## config.mk

```make
export PLATFORM = ihp-sg13g2
export DESIGN_NAME = adc_frame_averager
export DESIGN_NICKNAME = d
export VERILOG_FILES = /design/src/rtl/adc_frame_averager_pkg.sv /design/src/rtl/adc_channel_stats.sv /design/src/rtl/adc_frame_averager.sv
export SDC_FILE = /design/constraint.sdc
export NUM_CORES = 1
export LEC_CHECK = 0
export BUFFER_PORTS_ARGS = -buffer_cell sg13g2_buf_2
export CAP_MARGIN = 20
export CORE_MARGIN = 35
export CORE_UTILIZATION = 40
export DETAILED_ROUTE_END_ITERATION = 10
export PLACE_DENSITY_LB_ADDON = 0.08
export SYNTH_ARGS = -nofsm -noshare
export SYNTH_HDL_FRONTEND = slang
export SYNTH_HIERARCHICAL = 1
export SYNTH_SLANG_ARGS = --single-unit
```

## constraint.sdc

```tcl
create_clock -name clk -period 2.15 [get_ports clk]
set_clock_uncertainty 0.1 [all_clocks]
set_input_delay 0.215 -clock clk [delete_from_list [all_inputs] [get_ports clk]]
set_output_delay 0.215 -clock clk [all_outputs]
set_load 0.02 [all_outputs]
```

## src/rtl/adc_frame_averager_pkg.sv

```systemverilog
// -----------------------------------------------------------------------------
// adc_frame_averager_pkg
// Shared definitions for the ADC frame averager:
//   state_t      - control FSM encoding (idle / accumulate / latch)
//   acc_width()  - per-channel accumulator width, wide enough for a full block
//   C_MIN_INIT   - all-ones seed for the running-minimum trackers
// -----------------------------------------------------------------------------
package adc_frame_averager_pkg;

   typedef enum logic [1:0] {
      S_IDLE  = 2'd0,
      S_ACC   = 2'd1,
      S_LATCH = 2'd2
   } state_t;

   // Widest sample the min-init constant can seed; callers slice it down.
   localparam int C_MAX_SAMPLE_BITS = 32;
   localparam logic [C_MAX_SAMPLE_BITS-1:0] C_MIN_INIT = '1;

   // Summing 2^avg_log2 samples of 'bits' width needs avg_log2 extra bits.
   function automatic int acc_width(input int bits, input int avg_log2);
      return bits + avg_log2;
   endfunction

endpackage

```

## src/rtl/adc_channel_stats.sv

```systemverilog
// -----------------------------------------------------------------------------
// adc_channel_stats
// Single-channel block statistics: running sum, minimum and maximum, plus the
// result registers captured when a block completes.
// Ports:
//   clk, rst_n      - clock, asynchronous active-low reset
//   init_i          - reinitialise trackers (acc=0, min=all-ones, max=0)
//   acc_i           - fold sample_i into the running trackers
//   latch_i         - capture avg/min/max into results; restart trackers,
//                     seeding them with sample_i when dv_i is also high
//   dv_i, sample_i  - sample strobe and unsigned sample
//   res_avg_o/res_min_o/res_max_o - last latched block results
// -----------------------------------------------------------------------------
module adc_channel_stats
   import adc_frame_averager_pkg::*;
#(
   parameter int C_bits     = 12,
   parameter int C_avg_log2 = 4
) (
   input  logic              clk,
   input  logic              rst_n,
   input  logic              init_i,
   input  logic              acc_i,
   input  logic              latch_i,
   input  logic              dv_i,
   input  logic [C_bits-1:0] sample_i,
   output logic [C_bits-1:0] res_avg_o,
   output logic [C_bits-1:0] res_min_o,
   output logic [C_bits-1:0] res_max_o
);

   localparam int C_AW = acc_width(C_bits, C_avg_log2);
   localparam logic [C_bits-1:0] C_INIT_MIN = C_MIN_INIT[C_bits-1:0];

   logic [C_AW-1:0]   acc_q, acc_d;
   logic [C_bits-1:0] min_q, min_d;
   logic [C_bits-1:0] max_q, max_d;
   logic [C_bits-1:0] res_avg_q, res_avg_d;
   logic [C_bits-1:0] res_min_q, res_min_d;
   logic [C_bits-1:0] res_max_q, res_max_d;
   logic [C_AW-1:0]   sample_ext;

   assign sample_ext = C_AW'(sample_i);

   always_comb begin
      acc_d     = acc_q;
      min_d     = min_q;
      max_d     = max_q;
      res_avg_d = res_avg_q;
      res_min_d = res_min_q;
      res_max_d = res_max_q;
      if (init_i) begin
         acc_d = '0;
         min_d = C_INIT_MIN;
         max_d = '0;
      end else if (latch_i) begin
         // Truncating divide by 2^C_avg_log2 is just dropping the low bits.
         res_avg_d = acc_q[C_AW-1:C_avg_log2];
         res_min_d = min_q;
         res_max_d = max_q;
         if (dv_i) begin
            // A sample in the latch cycle opens the next block.
            acc_d = sample_ext;
            min_d = sample_i;
            max_d = sample_i;
         end else begin
            acc_d = '0;
            min_d = C_INIT_MIN;
            max_d = '0;
         end
      end else if (acc_i) begin
         acc_d = acc_q + sample_ext;
         if (sample_i < min_q) min_d = sample_i;
         if (sample_i > max_q) max_d = sample_i;
      end
   end

   always_ff @(posedge clk or negedge rst_n) begin
      if (!rst_n) begin
         acc_q     <= '0;
         min_q     <= C_INIT_MIN;
         max_q     <= '0;
         res_avg_q <= '0;
         res_min_q <= '0;
         res_max_q <= '0;
      end else begin
         acc_q     <= acc_d;
         min_q     <= min_d;
         max_q     <= max_d;
         res_avg_q <= res_avg_d;
         res_min_q <= res_min_d;
         res_max_q <= res_max_d;
      end
   end

   assign res_avg_o = res_avg_q;
   assign res_min_o = res_min_q;
   assign res_max_o = res_max_q;

endmodule

```

## src/rtl/adc_frame_averager.sv

```systemverilog
// -----------------------------------------------------------------------------
// adc_frame_averager
// Box-car averages 2^C_avg_log2 samples per channel, tracks per-channel block
// min/max, and publishes the latest completed block only on a rising frame
// (vsync) edge so the display never changes mid-frame.
// Ports:
//   clk, rst_n  - pixel/ADC clock, asynchronous active-low reset
//   clken       - enable; low idles the block and discards partial/pending work
//   in_dv       - one-cycle strobe qualifying in_data
//   in_data     - packed samples, channel 0 in the LSBs
//   frame       - vsync level (same clock domain)
//   avg_data/min_data/max_data - published per-channel results
//   out_dv      - one-cycle pulse in the cycle the published outputs change
//   overrun     - sticky: a completed block was overwritten before publishing
// -----------------------------------------------------------------------------
module adc_frame_averager
   import adc_frame_averager_pkg::*;
#(
   parameter int C_channels = 4,
   parameter int C_bits     = 12,
   parameter int C_avg_log2 = 4
) (
   input  logic                         clk,
   input  logic                         rst_n,
   input  logic                         clken,
   input  logic                         in_dv,
   input  logic [C_channels*C_bits-1:0] in_data,
   input  logic                         frame,
   output logic [C_channels*C_bits-1:0] avg_data,
   output logic [C_channels*C_bits-1:0] min_data,
   output logic [C_channels*C_bits-1:0] max_data,
   output logic                         out_dv,
   output logic                         overrun
);

   localparam int C_W  = C_channels * C_bits;
   // One spare bit keeps the counter non-zero width when C_avg_log2 = 0.
   localparam int C_CW = C_avg_log2 + 1;
   localparam logic [C_CW-1:0] C_LAST = C_CW'((1 << C_avg_log2) - 1);

   state_t            state_q, state_d;
   logic [C_CW-1:0]   count_q, count_d;
   logic              pending_q, pending_d;
   logic              overrun_q, overrun_d;
   logic              frame_q;
   logic              out_dv_q, out_dv_d;
   logic [C_W-1:0]    avg_q, avg_d;
   logic [C_W-1:0]    min_q, min_d;
   logic [C_W-1:0]    max_q, max_d;

   logic [C_W-1:0]    res_avg, res_min, res_max;
   logic              frame_edge;
   logic              publish;
   logic              take_sample;
   logic              stats_init, stats_acc, stats_latch;

   assign frame_edge = frame & ~frame_q;

   always_comb begin
      state_d     = state_q;
      count_d     = count_q;
      pending_d   = pending_q;
      overrun_d   = overrun_q;
      out_dv_d    = 1'b0;
      avg_d       = avg_q;
      min_d       = min_q;
      max_d       = max_q;
      publish     = 1'b0;
      take_sample = 1'b0;
      stats_init  = 1'b0;
      stats_acc   = 1'b0;
      stats_latch = 1'b0;

      if (!clken) begin
         state_d    = S_IDLE;
         count_d    = '0;
         pending_d  = 1'b0;
         overrun_d  = 1'b0;
         stats_init = 1'b1;
      end else begin
         publish = frame_edge & pending_q;

         case (state_q)
            S_IDLE: begin
               stats_init = 1'b1;
               state_d    = S_ACC;
            end
            S_ACC: begin
               take_sample = in_dv;
               stats_acc   = in_dv;
            end
            S_LATCH: begin
               stats_latch = 1'b1;
               take_sample = in_dv;
               state_d     = S_ACC;
               pending_d   = 1'b1;
               // A publish in this same cycle empties the old slot first.
               if (pending_q && !publish) overrun_d = 1'b1;
            end
            default: state_d = S_IDLE;
         endcase

         if (take_sample) begin
            if (count_q == C_LAST) begin
               count_d = '0;
               state_d = S_LATCH;
            end else begin
               count_d = count_q + 1'b1;
            end
         end

         // Result regs are read pre-latch, so a coincident latch publishes
         // the older block and leaves the new one pending.
         if (publish) begin
            avg_d    = res_avg;
            min_d    = res_min;
            max_d    = res_max;
            out_dv_d = 1'b1;
            if (state_q != S_LATCH) pending_d = 1'b0;
         end
      end
   end

   always_ff @(posedge clk or negedge rst_n) begin
      if (!rst_n) begin
         state_q   <= S_IDLE;
         count_q   <= '0;
         pending_q <= 1'b0;
         overrun_q <= 1'b0;
         frame_q   <= 1'b0;
         out_dv_q  <= 1'b0;
         avg_q     <= '0;
         min_q     <= '0;
         max_q     <= '0;
      end else begin
         state_q   <= state_d;
         count_q   <= count_d;
         pending_q <= pending_d;
         overrun_q <= overrun_d;
         frame_q   <= frame;
         out_dv_q  <= out_dv_d;
         avg_q     <= avg_d;
         min_q     <= min_d;
         max_q     <= max_d;
      end
   end

   genvar gi;
   generate
      for (gi = 0; gi < C_channels; gi++) begin : g_chan
         adc_channel_stats #(
            .C_bits     (C_bits),
            .C_avg_log2 (C_avg_log2)
         ) u_stats (
            .clk       (clk),
            .rst_n     (rst_n),
            .init_i    (stats_init),
            .acc_i     (stats_acc),
            .latch_i   (stats_latch),
            .dv_i      (in_dv),
            .sample_i  (in_data[gi*C_bits +: C_bits]),
            .res_avg_o (res_avg[gi*C_bits +: C_bits]),
            .res_min_o (res_min[gi*C_bits +: C_bits]),
            .res_max_o (res_max[gi*C_bits +: C_bits])
         );
      end
   endgenerate

   assign avg_data = avg_q;
   assign min_data = min_q;
   assign max_data = max_q;
   assign out_dv   = out_dv_q;
   assign overrun  = overrun_q;

endmodule

```

# --- Word-level counts from Yosys, hierarchy flattened ---
# Index checks and enable logic that the tools add are counted.
op_classes:
  addsub: 5
  magnitude_cmp: 8
  n_eq_ne: 7
  muxes: 80
  n_bitwise: 4
  reduce_logical: 25
ops:
  columns: ["operator", "n"]
  rows:
  - ["$mux W12", 44]
  - ["$mux W16", 12]
  - ["$add A16 B12 Y16", 4]
  - ["$gt A12 B12 Y1", 4]
  - ["$lt A12 B12 Y1", 4]
  - ["$reduce_bool A3 Y1", 9]
  - ["$reduce_and A2 Y1", 11]
  - ["$mux W1", 17]
  - ["$mux W5", 3]
  - ["$mux W2", 3]
  - ["$ne A2 B1 Y1 const B", 3]
  - ["$add A5 B1 Y5 const B", 1]
  - ["$eq A5 B4 Y1 const B", 1]
  - ["$pmux W2 S2", 1]
  - ["$reduce_or A2 Y1", 2]
  - ["$and A1 B1 Y1", 2]
  - ["$eq A2 B1 Y1 const B", 1]
  - ["$eq A2 B2 Y1 const B", 1]
  - ["$logic_not A2 Y1", 1]
  - ["$ne A2 B2 Y1 const B", 1]
  - ["$not A1 Y1", 2]
  - ["$logic_and A1 B1 Y1", 1]
  - ["$logic_not A1 Y1", 1]
word_totals:
  ff_bits: 459
  in_bits: 53
  output_inout_bits: 146
  wordCells: 162

# --- Longest topological paths before layout ---
# Gate-level depths: netlist of run 1.
depth:
  word_depth: 8
  depth_mapped: 11
  mapped_depth_nobuf: 9

# --- Modules after synthesis ---
# The synthesis of run 1 kept the hierarchy.
modules_own_cells:
  columns: ["module", "n_inst", "cells_each", "area_each_um2", "seq_area_each_um2"]
  rows:
  - ["adc_channel_stats", 4, 526, 7972.2, 3723.1]
  - ["adc_frame_averager", 1, 352, 11093.2, 7593.3]

# --- Worst setup path before layout of run 1 ---
# Ideal clock, no wire load.
synth_timing:
  kind: "register to register"
  startpoint: "register state_q[1]"
  endpoint: "register g_chan[0].u_stats.min_q[8]"
  setup_ns: 0.119
  arrival_ns: 1.502
  t_required_ns: 1.931
  setup_slack_ns: 0.429
  stages_incl_launch_ff: 10
  path_cell_list: "dfrbpq_1 -> o21ai_1 -> or2_1 -> buf_1 -> nand2_1 -> nand2_1 -> buf_1 -> nor2_1 -> a21o_1 -> a21o_1"
synth_via:
  elab_chain_len: 5
  word_cells_on_any_way: 14
  classes_between: "eq/ne (2); mux (8); reduce/logical (4)"
synth_lines:
  columns: ["item", "line_no", "source"]
  rows:
  - ["from (decl)", "adc_frame_averager.sv:41", "state_t state_q, state_d;"]
  - ["from (signal assigned)", "adc_frame_averager.sv:136", "state_q <= state_d;"]
  - ["$logic_not A2 Y1 (*)", "adc_frame_averager.sv:83", "case (state_q)"]
  - ["$mux W1 (*)", "adc_frame_averager.sv:83", null]
  - ["$mux W1 (*)", "adc_frame_averager.sv:74", "if (!clken) begin"]
  - ["named net stats_init", "adc_frame_averager.sv:55", "logic stats_init, stats_acc, stats_latch;"]
  - ["$reduce_bool A3 Y1 (no line)", null, null]
  - ["$reduce_and A2 Y1 (no line)", null, null]
  - ["to (signal assigned)", "adc_channel_stats.sv:88", "min_q <= min_d;"]
  - ["to (decl)", "adc_channel_stats.sv:36", "logic [C_bits-1:0] min_q, min_d;"]
# The timed path passes the listed nets; every way through them passes the cells marked *.
# A chain may end at the register's enable or synchronous reset.

# --- Worst setup path in the final report of run 1 ---
layout_timing:
  startpoint: "register state_q[0]"
  endpoint: "register g_chan[2].u_stats.max_q[4]"
layout_via:
  elab_chain_len: 5
  word_cells_on_any_way: 14
  classes_between: "eq/ne (2); mux (8); reduce/logical (4)"
layout_lines:
  columns: ["item", "line_no", "source"]
  rows:
  - ["$eq A2 B1 Y1", "adc_frame_averager.sv:83", null]
  - ["$mux W1", "adc_frame_averager.sv:83", null]
  - ["$mux W1", "adc_frame_averager.sv:74", null]
  - ["named net stats_acc", "adc_frame_averager.sv:55", null]
  - ["$reduce_bool A3 Y1 (no line)", null, null]
  - ["$reduce_and A2 Y1 (no line)", null, null]
  - ["to (signal assigned)", "adc_channel_stats.sv:89", "max_q <= max_d;"]
  - ["to (decl)", "adc_channel_stats.sv:37", "logic [C_bits-1:0] max_q, max_d;"]
# The timed path passes the listed nets, and every way through them passes these cells.

==> impl_results.md, run 1 <==
- Die X: 397.8 um
- Die area: 158200 um2
- Worst VDD drop: 9.419 mV
- Final setup fails: 0
- Worst Tran Pin Value: 0.3390 ns
- DP Wirelength: 73290 um
- IO Count: 199
- Logic gate share of total power: 0.048
- Place WS: -0.007401 ns
- Root Driver: buf_16
- Clock Path Buffers: 3
- Initial Util: 0.4087
- Clock sink total: 459
- Netlist cell types: 33
- Nets: 2959
- Total number of vias: 19080
- FMAX: 494.2 MHz
- Rows: 85
- Metal3 Use GR: 0.1325
- Metal2 usage: 0.1736
- Reg power frac: 0.562
- Min Tclk post-route: 2.023 ns
- Crit share post-route: 0.9411
- Critical Path Source Type: flop
- Relative slew slack: 0.8648
- Core area: 105200 um2
- First-pass DRT Iterations: 5
- Global route overflow: 0
- Busiest layer in global routing: Metal2
- PortBufs: 198
- Status: finished, violations left
- Worst hold path class: input port to flop
- Routed Metal2 length: 46570 um
- Most frequent cells in the layout: dfrbpq_1 (459), o21ai_1 (328), nand2_1 (263)
- Synth Area per Inst: 17.50 um2
- Area added between synthesis and finish: 15.63%
- Final TNS setup: 0 ns
- Die Height: 397.8 um
- WL Metal4: 1821 um
- Unrepaired setup endpoints after global routing: false
- Worst-path maximum fanout: 7
- Gr usage total: 0.07572
- Max-slew violations: 0
- Seq/Total Area, Yosys: 0.5231
- Worst EP arrival: 2.14 ns
- CTS buffer count: 75
- Worst setup path category: flop to flop
- Syn nets: 2509
- Vias in the first global route: 19650
- Hold path startpoint: in_data[8]
- RR Startpoint: state_q[0]$_DFF_PN0_
- Worst path required time: 2.27 ns
- PwrDens: 424.1 nW/um2
- Fin worst setup slack: 0.1266 ns
- Syn Inst Count: 2456
- Gpl congestion: 0.5334
- Final Hold Fails: 0
- Yosys warns: 7
- Worst skew pair latency: 0.36 ns
- Pleak: 3779 nW
- Core Util, Final: 0.4725
- DRC Markers: 0
- Max_cap viols: 0
- Switching Fraction: 0.1636
- P_sw: 3.449 mW
- Post-CTS setup buffers: 0
- Metal3 wire len: 45320 um
- Int Pwr: 17.62 mW
- Commonest non-fill, non-tap cell in the layout: dfrbpq_1
- Share of cells above drive strength 1: 0.1237
- H-tree levels: 4
- Post-route ant nets: 0
- DRT iter0 DRCs: 979
- First-pass GRT wire length: 142100 um
- Metal4 GRT Util: 0
- Failing checks: max-fanout violations
- N_diodes: 0
- N_taps: 0
- Drt total wl: 93730 um
- Largest net degree at the start of global routing: 17
- WL/cell: 32.20 um
- Clock slew at reported path FFs: 0.03 ns
- CP Launch Point: state_q[0]$_DFF_PN0_
- Initial antenna violation count: 0
- CP Capture Type: flop
- Max-fanout violation count: 1
- Mapped cell area: 42980 um2
- Clk pwr share: 0.391
- Vias/cell: 6.555
- CTS tree: done
- Synth Register Bits: 459
## through the flow
stage | hold WS [ns] | power [mW] | std cells | instance area, um2
finish | 0.04267 | 21.08 | 2911 | 49700
global route | 0.002426 | 21.65 | 2911 | 49700
CTS | 0.001414 | 21.18 | 2901 | 49530
detailed placement | 0.1702 | 12.90 | 2802 | 45530
global placement | 0.1654 | 12.88 | 2802 | 45530
floorplan | 0.1472 | 12.49 | 2456 | 42980
## kinds of logic (layout without fill, tap and decap cells)
logic type / after synthesis / count (layout) / synth area share
and+or+nand+nor: 755 / 755 / 0.1461
AOI/OAI and AO/OA: 659 / 659 / 0.1583
xor gates and xnor gates: 53 / 53 / 0.01790
DFF: 459 / 459 / 0.5231
muxes: 225 / 225 / 0.09519
buffers and inverters: 305 / 760 / 0.05935
## cells in the mapped netlist (all sizes together)
cell type | n | area, um2
nor4 | 13 | 185.1
a221oi | 69 | 1002
nand2 | 263 | 1909
inv | 137 | 751.2
a21o | 96 | 1219
a21oi | 134 | 1259
nor3 | 86 | 794.7
and3 | 5 | 63.50
nand3 | 70 | 635.0
or3 | 7 | 88.91
nor2b | 34 | 323.0
or2 | 32 | 290.3
a22oi | 32 | 347.2
dfrbpq | 459 | 22490
xnor2 | 49 | 711.2
buf | 168 | 1800
nor2 | 154 | 1118
xor2 | 4 | 58.06
nand2b | 49 | 450.0
nand4 | 24 | 261.3
mux2 | 225 | 4091
and2 | 18 | 163.3
o21ai | 328 | 2976
## final timing paths
path | to | slack [ns] | cells after the start
setup / recovery | g_chan[2].u_stats/max_q[4]$_DFFE_PN0P_ | 0.13 | 11
hold / removal | g_chan[0].u_stats/acc_q[8]$_DFFE_PN0P_ | 0.04 | 3
setup reg to reg | g_chan[2].u_stats/max_q[4]$_DFFE_PN0P_ | 0.13 | 11
hold reg to reg | count_q[4]$_DFFE_PN0P_ | 0.17 | 2
max in group asynchronous | pending_q$_DFF_PN0_ | 0.73 | 5
min in group asynchronous | g_chan[0].u_stats/res_min_o[2]$_DFFE_PN0P_ | 0.42 | 2
## power by group through the flow
stage	clock, mW	combinational (mW)	sequential (mW)
after floorplan	0	0.596	11.9
after detailed placement	0	0.970	11.9
after global routing	8.68	1.12	11.9
final	8.23	1.01	11.8
after CTS	8.35	0.996	11.8
after global placement	0	0.951	11.9
## timing repair
item / CTS / global route
endpoints found under the setup margin: 0 / 11
endpoints found under the hold margin: 19 / 20
gates resized for setup: 0 / 4
hold buffers: 17 / 10
## critical path: stages (launching register included)
cell and delay [ns]:
dfrbpq_1 0.22, inv_1 0.05, nor4_1 0.30, buf_2 0.25, buf_1 0.16, o21ai_1 0.07
a21oi_1 0.10, nand2_1 0.08, nor4_1 0.22, o21ai_1 0.13, buf_1 0.16, o21ai_1 0.11
## state kept, by name, summed over array words and instances (netlist names)
register                  flops
g_chan.u_stats/acc_q         64
avg_data                     48
g_chan.u_stats/max_q         48
g_chan.u_stats/min_q         48
g_chan.u_stats/res_avg_o     48
g_chan.u_stats/res_max_o     48
g_chan.u_stats/res_min_o     48
max_data                     48
min_data                     48
count_q                       5
state_q                       2
frame_q                       1
out_dv                        1
overrun                       1
pending_q                     1
## layer usage
layer,up-vias,part of all wire
Metal3,384,0.48
Metal5,-,0.00012
Metal4,2,0.019
Metal2,8834,0.50
Metal1,9862,-
## layout make-up
class	count	area, um2
clock buffer	82	3720
inverter	137	751.2
fill	6071	55480
timing repair buffer	541	4795
sequential	459	22490
multi-input combinational	1692	17950
No activity file was read; power rests on OpenSTA's default activity.
==> run 2, diff against run 1 <==
--- a/config.mk
+++ b/config.mk
@@ -9,2 +9,3 @@
 export CAP_MARGIN = 20
+export CORE_ASPECT_RATIO = 2
 export CORE_MARGIN = 35
--- a/constraint.sdc
+++ b/constraint.sdc
@@ -4,2 +4,2 @@
 set_output_delay 0.215 -clock clk [all_outputs]
-set_load 0.02 [all_outputs]
+set_load 0.005 [all_outputs]
==> impl_results.md, run 2 (same netlist as run 1, synthesis figures left out) <==
- Gpl congestion: 0.5235 (-1.9%)
- Routed Metal2 length: 54310 um (+17%)
- Clock sink total: 459 (unchanged)
- Max-fanout violation count: 1 (unchanged)
- WL Metal4: 5588 um (+210%)
- Most frequent cells in the layout: dfrbpq_1 (459), o21ai_1 (328), buf_1 (273)
- Placed cells: 2826 (+0.86%)
- DP Wirelength: 80330 um (+9.6%)
- Failing checks: max-fanout violations
- Root Driver: buf_16
- WL/cell: 34.44 um (+7.0%)
- Metal3 wire len: 41050 um (-9.4%)
- Area added between synthesis and finish: 15.91%
- Max-slew violations: 0 (unchanged)
- Status: finished, violations left
- Largest net degree at the start of global routing: 17 (unchanged)
- Hold path startpoint: in_data[5]
- First-pass GRT wire length: 148900 um (+4.8%)
- Initial Util: 0.4062 (-0.002466)
- Nets: 2979 (+0.68%)
- Rows: 121 (+42%)
- Multi-input gate area: 17960 um2 (about the same)
- Clock slew at reported path FFs: 0.03 ns (about the same)
- Share of cells above drive strength 1: 0.1283 (+0.004615)
- Worst-case hold path end point: g_chan[0].u_stats/acc_q[5]$_DFFE_PN0P_
- Final-layout fill cell count: 6070 (-0.016%)
- Core area: 105800 um2 (+0.61%)
- CTS buffer count: 75 (unchanged)
- CP Capture Type: flop
- Critical Path Source Type: input port
- PwrDens: 424.1 nW/um2 (about the same)
- Worst skew pair latency: 0.33 ns (-0.03 ns)
- Final TNS setup: 0 ns (unchanged)
- Clock Path Buffers: 3 (unchanged)
- Worst path required time: 2.26 ns (about the same)
- Max_cap viols: 0 (unchanged)
- FF-to-FF path depth: 10 (-1)
- H-tree levels: 4 (unchanged)
- RR Startpoint: state_q[1]$_DFF_PN0_
- N_diodes: 0 (unchanged)
- First-pass DRT Iterations: 4 (-1)
- Largest register FFs: 64 (unchanged)
- FMAX: 494.7 MHz (+0.11%)
- Worst setup path category: input port to flop
- Vias/cell: 6.708 (+2.3%)
- Die Height: 533.6 um (+34%)
- DRT iter0 DRCs: 1282 (+31%)
- Final setup fails: 0 (unchanged)
- Total number of vias: 19660 (+3.0%)
- Post-DP Area: 45700 um2 (+0.38%)
- Hold depth: 3 (unchanged)
- Worst Tran Pin Value: 0.3352 ns (-0.003769 ns)
- Unrepaired setup endpoints after global routing: false
- Die X: 301.8 um (-24%)
- DRC Markers: 0 (unchanged)
- N_taps: 0 (unchanged)
- Commonest non-fill, non-tap cell in the layout: dfrbpq_1
- Min Tclk post-route: 2.021 ns (-0.002132 ns)
- Reg2reg end: g_chan[3].u_stats/min_q[2]$_DFFE_PN1P_
- Worst EP arrival: 2.13 ns (about the same)
- PortBufs: 198 (unchanged)
- Worst Hold Slack: 0.08106 ns (+0.03840 ns)
- Global route overflow: 0 (unchanged)
- Sequential Area: 22490 um2 (unchanged)
- Crit share post-route: 0.9401 (-0.0009916)
- Worst R2R Setup Slack: 0.19 ns (+0.06 ns)
- Initial antenna violation count: 0 (unchanged)
- Pleak: 3817 nW (+1.0%)
- CTS tree: done
- Worst hold path class: input port to flop
- Biggest register: g_chan.u_stats/acc_q
- Worst VDD drop: 7.702 mV (-18%)
- Fin area: 49820 um2 (+0.24%)
- Vias in the first global route: 19640 (-0.071%)
- Drt total wl: 101000 um (+7.7%)
- Final Non-Filler Cells: 2931 (+0.69%)
- Die area: 161000 um2 (+1.8%)
- Relative slew slack: 0.8663 (+0.001503)
- Gr usage total: 0.08015 (+0.004427)
- Worst-path maximum fanout: 8 (+1)
- IO Count: 199 (unchanged)
- Final Hold Fails: 0 (unchanged)
- Post-route ant nets: 0 (unchanged)
[run 2: changes by cell type in the layout (fill, tap and decap cells not counted), sizes merged]
cell / before / now
dlygate4sd3: 27 / 22
buf: 596 / 621
[run 2: how the worst max path moves through the flow]
| stage | from | to | cells past startpoint |
|---|---|---|---|
| 5_1_grt | in_data[14] | g_chan[1].u_stats/min_q[7]$_DFFE_PN1P_ | 12 |
| 4_1_cts | clken | g_chan[2].u_stats/max_q[7]$_DFFE_PN0P_ | 12 |
| 3_3_place_gp | state_q[1]$_DFF_PN0_ | g_chan[0].u_stats/min_q[2]$_DFFE_PN1P_ | 10 |
| 3_5_place_dp | clken | g_chan[3].u_stats/min_q[2]$_DFFE_PN1P_ | 11 |
| 2_1_floorplan | state_q[1]$_DFF_PN0_ | g_chan[0].u_stats/min_q[8]$_DFFE_PN1P_ | 9 |
| 6_report | in_data[38] | g_chan[3].u_stats/min_q[6]$_DFFE_PN1P_ | 13 |
[run 2: what timing repair did]
action,4_1_cts,5_1_grt
gates resized for setup,0,6
setup buffers,0,1
endpoints found under the setup margin,0,45
hold buffers,22,0
endpoints found under the hold margin,23,0
[run 2: critical path: stages]
cell and delay [ns]:
dlygate4sd3_1 0.35, buf_2 0.14, buf_1 0.13, inv_1 0.08
a221oi_1 0.17, a221oi_1 0.07, o21ai_1 0.15, nand2_1 0.10
nand4_1 0.07, nand3_1 0.11, o21ai_1 0.19, buf_1 0.21
a21o_1 0.15
[run 2: through the flow]
| stage | util | setup slack [ns] | power [mW] |
|---|---|---|---|
| finish | 0.4708 | 0.1288 | 21.13 |
| global route | 0.4708 | 0.009753 | 21.71 |
| CTS | 0.4705 | 0.07689 | 21.24 |
| detailed placement | 0.4319 | 0.09959 | 12.96 |
| global placement | 0.4319 | 0.1334 | 12.93 |
| floorplan | - | 0.4288 | 12.49 |
[run 2: layout make-up]
class                      instances  share of cell area
sequential                       459              0.4513
multi-input combinational       1692              0.3605
timing repair buffer             561             0.09840
clock buffer                      82             0.07466
inverter                         137             0.01508
[run 2: routing by layer]
metal,part of all wire,vias up,track usage
Metal4,0.055,0,0.006006
Metal1,-,9877,-
Metal5,0,-,0
Metal2,0.54,9146,0.2076
Metal3,0.41,637,0.1156
[run 2: where the power goes]
part,internal [mW],switching (mW)
Combinational,0.366,0.682
Sequential,11.7,0.116
Clock,5.53,2.69
==> run 3, diff against run 2 <==
Settings changed: CORE_ASPECT_RATIO 2 to 0.9, TNS_END_PERCENT set to 10.
==> impl_results.md, run 3 (same netlist as run 1, synthesis figures left out) <==
- Largest register FFs: 64 (unchanged)
- FF-to-FF path depth: 10 (unchanged)
- Die Height: 381.0 um (-29%)
- Critical path depth in cells: 11 (-2)
- Max-fanout violation count: 1 (unchanged)
- Reg2reg end: g_chan[0].u_stats/min_q[2]$_DFFE_PN1P_
- Crit path to: g_chan[2].u_stats/min_q[0]$_DFFE_PN1P_
- Total number of vias: 18910 (-3.8%)
- Final Hold Fails: 0 (unchanged)
- RR Startpoint: state_q[1]$_DFF_PN0_
- Worst hold path class: input port to flop
- Status: finished, violations left
- Clock slew at reported path FFs: 0.03 ns (about the same)
- Max-slew violations: 0 (unchanged)
- Fin area: 49400 um2 (-0.85%)
- Final setup fails: 0 (unchanged)
- N_taps: 0 (unchanged)
- First-pass GRT wire length: 139500 um (-6.3%)
- First-pass DRT Iterations: 5 (+1)
- Crit share post-route: 0.9300 (-0.01012)
- Final-layout fill cell count: 6131 (+1.0%)
- CP max stage cell: dlygate4sd3_1
- Sequential Area: 22490 um2 (unchanged)
- Failing checks: max-fanout violations
- Routed Metal2 length: 46780 um (-14%)
- Vias in the first global route: 19430 (-1.0%)
- Worst Hold Slack: 0.05118 ns (-0.02988 ns)
- CP Launch Point: in_data[26]
- Most frequent cells in the layout: dfrbpq_1 (459), o21ai_1 (328), nand2_1 (263)
- Worst-path maximum fanout: 8 (unchanged)
- DP Wirelength: 72600 um (-9.6%)
- Crit-path cells: dlygate4sd3_1 -> buf_2 -> buf_1 -> a221oi_1 -> o21ai_1 -> o21ai_1 -> nand4_1 -> nand3_1 -> o21ai_1 -> buf_1 -> a21o_1
- Gr usage total: 0.07482 (-0.005332)
- Worst EP arrival: 2.11 ns (-0.02 ns)
- Drt total wl: 92590 um (-8.3%)
- Initial antenna violation count: 0 (unchanged)
- Final TNS setup: 0 ns (unchanged)
- Biggest register: g_chan.u_stats/acc_q
- Post-route ant nets: 0 (unchanged)
- IO Count: 199 (unchanged)
- Min Tclk post-route: 1.999 ns (-0.02175 ns)
- Nets: 2932 (-1.6%)
- PwrDens: 426.2 nW/um2 (+0.51%)
- Gpl congestion: 0.5104 (-2.5%)
- Worst skew pair latency: 0.33 ns (about the same)
- Worst R2R Setup Slack: 0.21 ns (+0.02 ns)
- CP top delay family: buffers and inverters
- Worst VDD drop: 40.65 mV (+430%)
- CP Capture Type: flop
- Core area: 105700 um2 (-0.14%)
- CP Buf/Inv Count: 4 (-1)
- Largest net degree at the start of global routing: 17 (unchanged)
- DRC Markers: 0 (unchanged)
- Clock Path Buffers: 3 (unchanged)
- DRT iter0 DRCs: 817 (-36%)
- Multi-input gate area: 17970 um2 (about the same)
- CTS tree: done
- Commonest non-fill, non-tap cell in the layout: dfrbpq_1
- Die X: 415.5 um (+38%)
- H-tree levels: 4 (unchanged)
- FMAX: 500.1 MHz (+1.1%)
- N_diodes: 0 (unchanged)
- Area added between synthesis and finish: 14.93%
- Unrepaired setup endpoints after global routing: false
- Share of cells above drive strength 1: 0.1234 (-0.004844)
- Global route overflow: 0 (unchanged)
- WL Metal4: 1940 um (-65%)
- Max_cap viols: 0 (unchanged)
- PortBufs: 198 (unchanged)
- Rows: 81 (-33%)
- Metal3 wire len: 43840 um (+6.8%)
- Worst Tran Pin Value: 0.3695 ns (+0.03430 ns)
- Total Power Consumption: 21.05 mW (-0.35%)
- Vias/cell: 6.557 (-2.2%)
- Worst path required time: 2.26 ns (about the same)
- Worst path max stage delay: 0.38 ns (+0.03 ns)
- Initial Util: 0.4068 (+0.0005789)
- Clock sink total: 459 (unchanged)
- Root Driver: buf_16
- Most used cell, CP: o21ai_1
- Die area: 158300 um2 (-1.7%)
- Worst setup path category: input port to flop
- CTS buffer count: 75 (unchanged)
- Post-DP Area: 45320 um2 (-0.84%)
- Critical Path Source Type: input port
- WL/cell: 32.11 um (-6.8%)
- Relative slew slack: 0.8526 (-0.01368)
- Pleak: 3816 nW (about the same)
run 3: power by group:
part	internal, mW	switching [mW]	total (mW)
Clock	5.53	2.69	8.23
Sequential	11.7	0.108	11.8
Combinational	0.345	0.643	0.989
Total	17.6	3.44	21.1
run 3: stage by stage:
stage / std cells / utilization / setup slack, ns
2_1_floorplan: 2456 / - / 0.4288
3_3_place_gp: 2781 / 0.4289 / 0.02245
3_5_place_dp: 2781 / 0.4289 / 0.01629
4_1_cts: 2882 / 0.4670 / 0.09067
5_1_grt: 2884 / 0.4675 / 0.003621
6_report: 2884 / 0.4675 / 0.1505
run 3: final cells by class:
cell class	instances	share of cell area
repair buffers	514	0.09046
multi-input cells	1692	0.3638
clock buffers	82	0.07530
inverters	137	0.01521
flip-flops and latches	459	0.4552
run 3: worst min path at each step:
stage | from | end | slack (ns) | depth (start not counted)
after global routing | in_data[1] | g_chan[0].u_stats/max_q[1]$_DFFE_PN0P_ | 0.02 | 3
after detailed placement | count_q[4]$_DFFE_PN0P_ | count_q[4]$_DFFE_PN0P_ | 0.16 | 2
after floorplan | frame | frame_q$_DFF_PN0_ | 0.15 | 0
after CTS | in_data[1] | g_chan[0].u_stats/max_q[1]$_DFFE_PN0P_ | 0.0007 | 3
after global placement | count_q[4]$_DFFE_PN0P_ | count_q[4]$_DFFE_PN0P_ | 0.17 | 2
final | in_data[29] | g_chan[2].u_stats/acc_q[5]$_DFFE_PN0P_ | 0.05 | 3
run 3: timing repair:
item	CTS	global route
setup buffers	0	2
endpoints found under the hold margin	21	0
resized for setup	0	5
hold buffers	19	0
setup endpoints to repair	0	37
run 3: worst reg2reg max path, stage delays in order (launching register included):
cell	delay [ns]
dfrbpq_1	0.22
nor2b_1	0.11
and2_2	0.15
buf_8	0.10
nor2_1	0.22
o21ai_1	0.22
a21oi_1	0.22
buf_1	0.20
nor3_1	0.07
a21o_1	0.11
a21o_1	0.11
run 3: routing by layer:
layer | track usage | part of all wire | vias to the layer above
Metal1 | - | - | 9778
Metal2 | 0.1718 | 0.51 | 8771
Metal4 | 0.00005280 | 0.021 | 2
Metal3 | 0.1310 | 0.47 | 360
Metal5 | 0 | 0.00040 | -
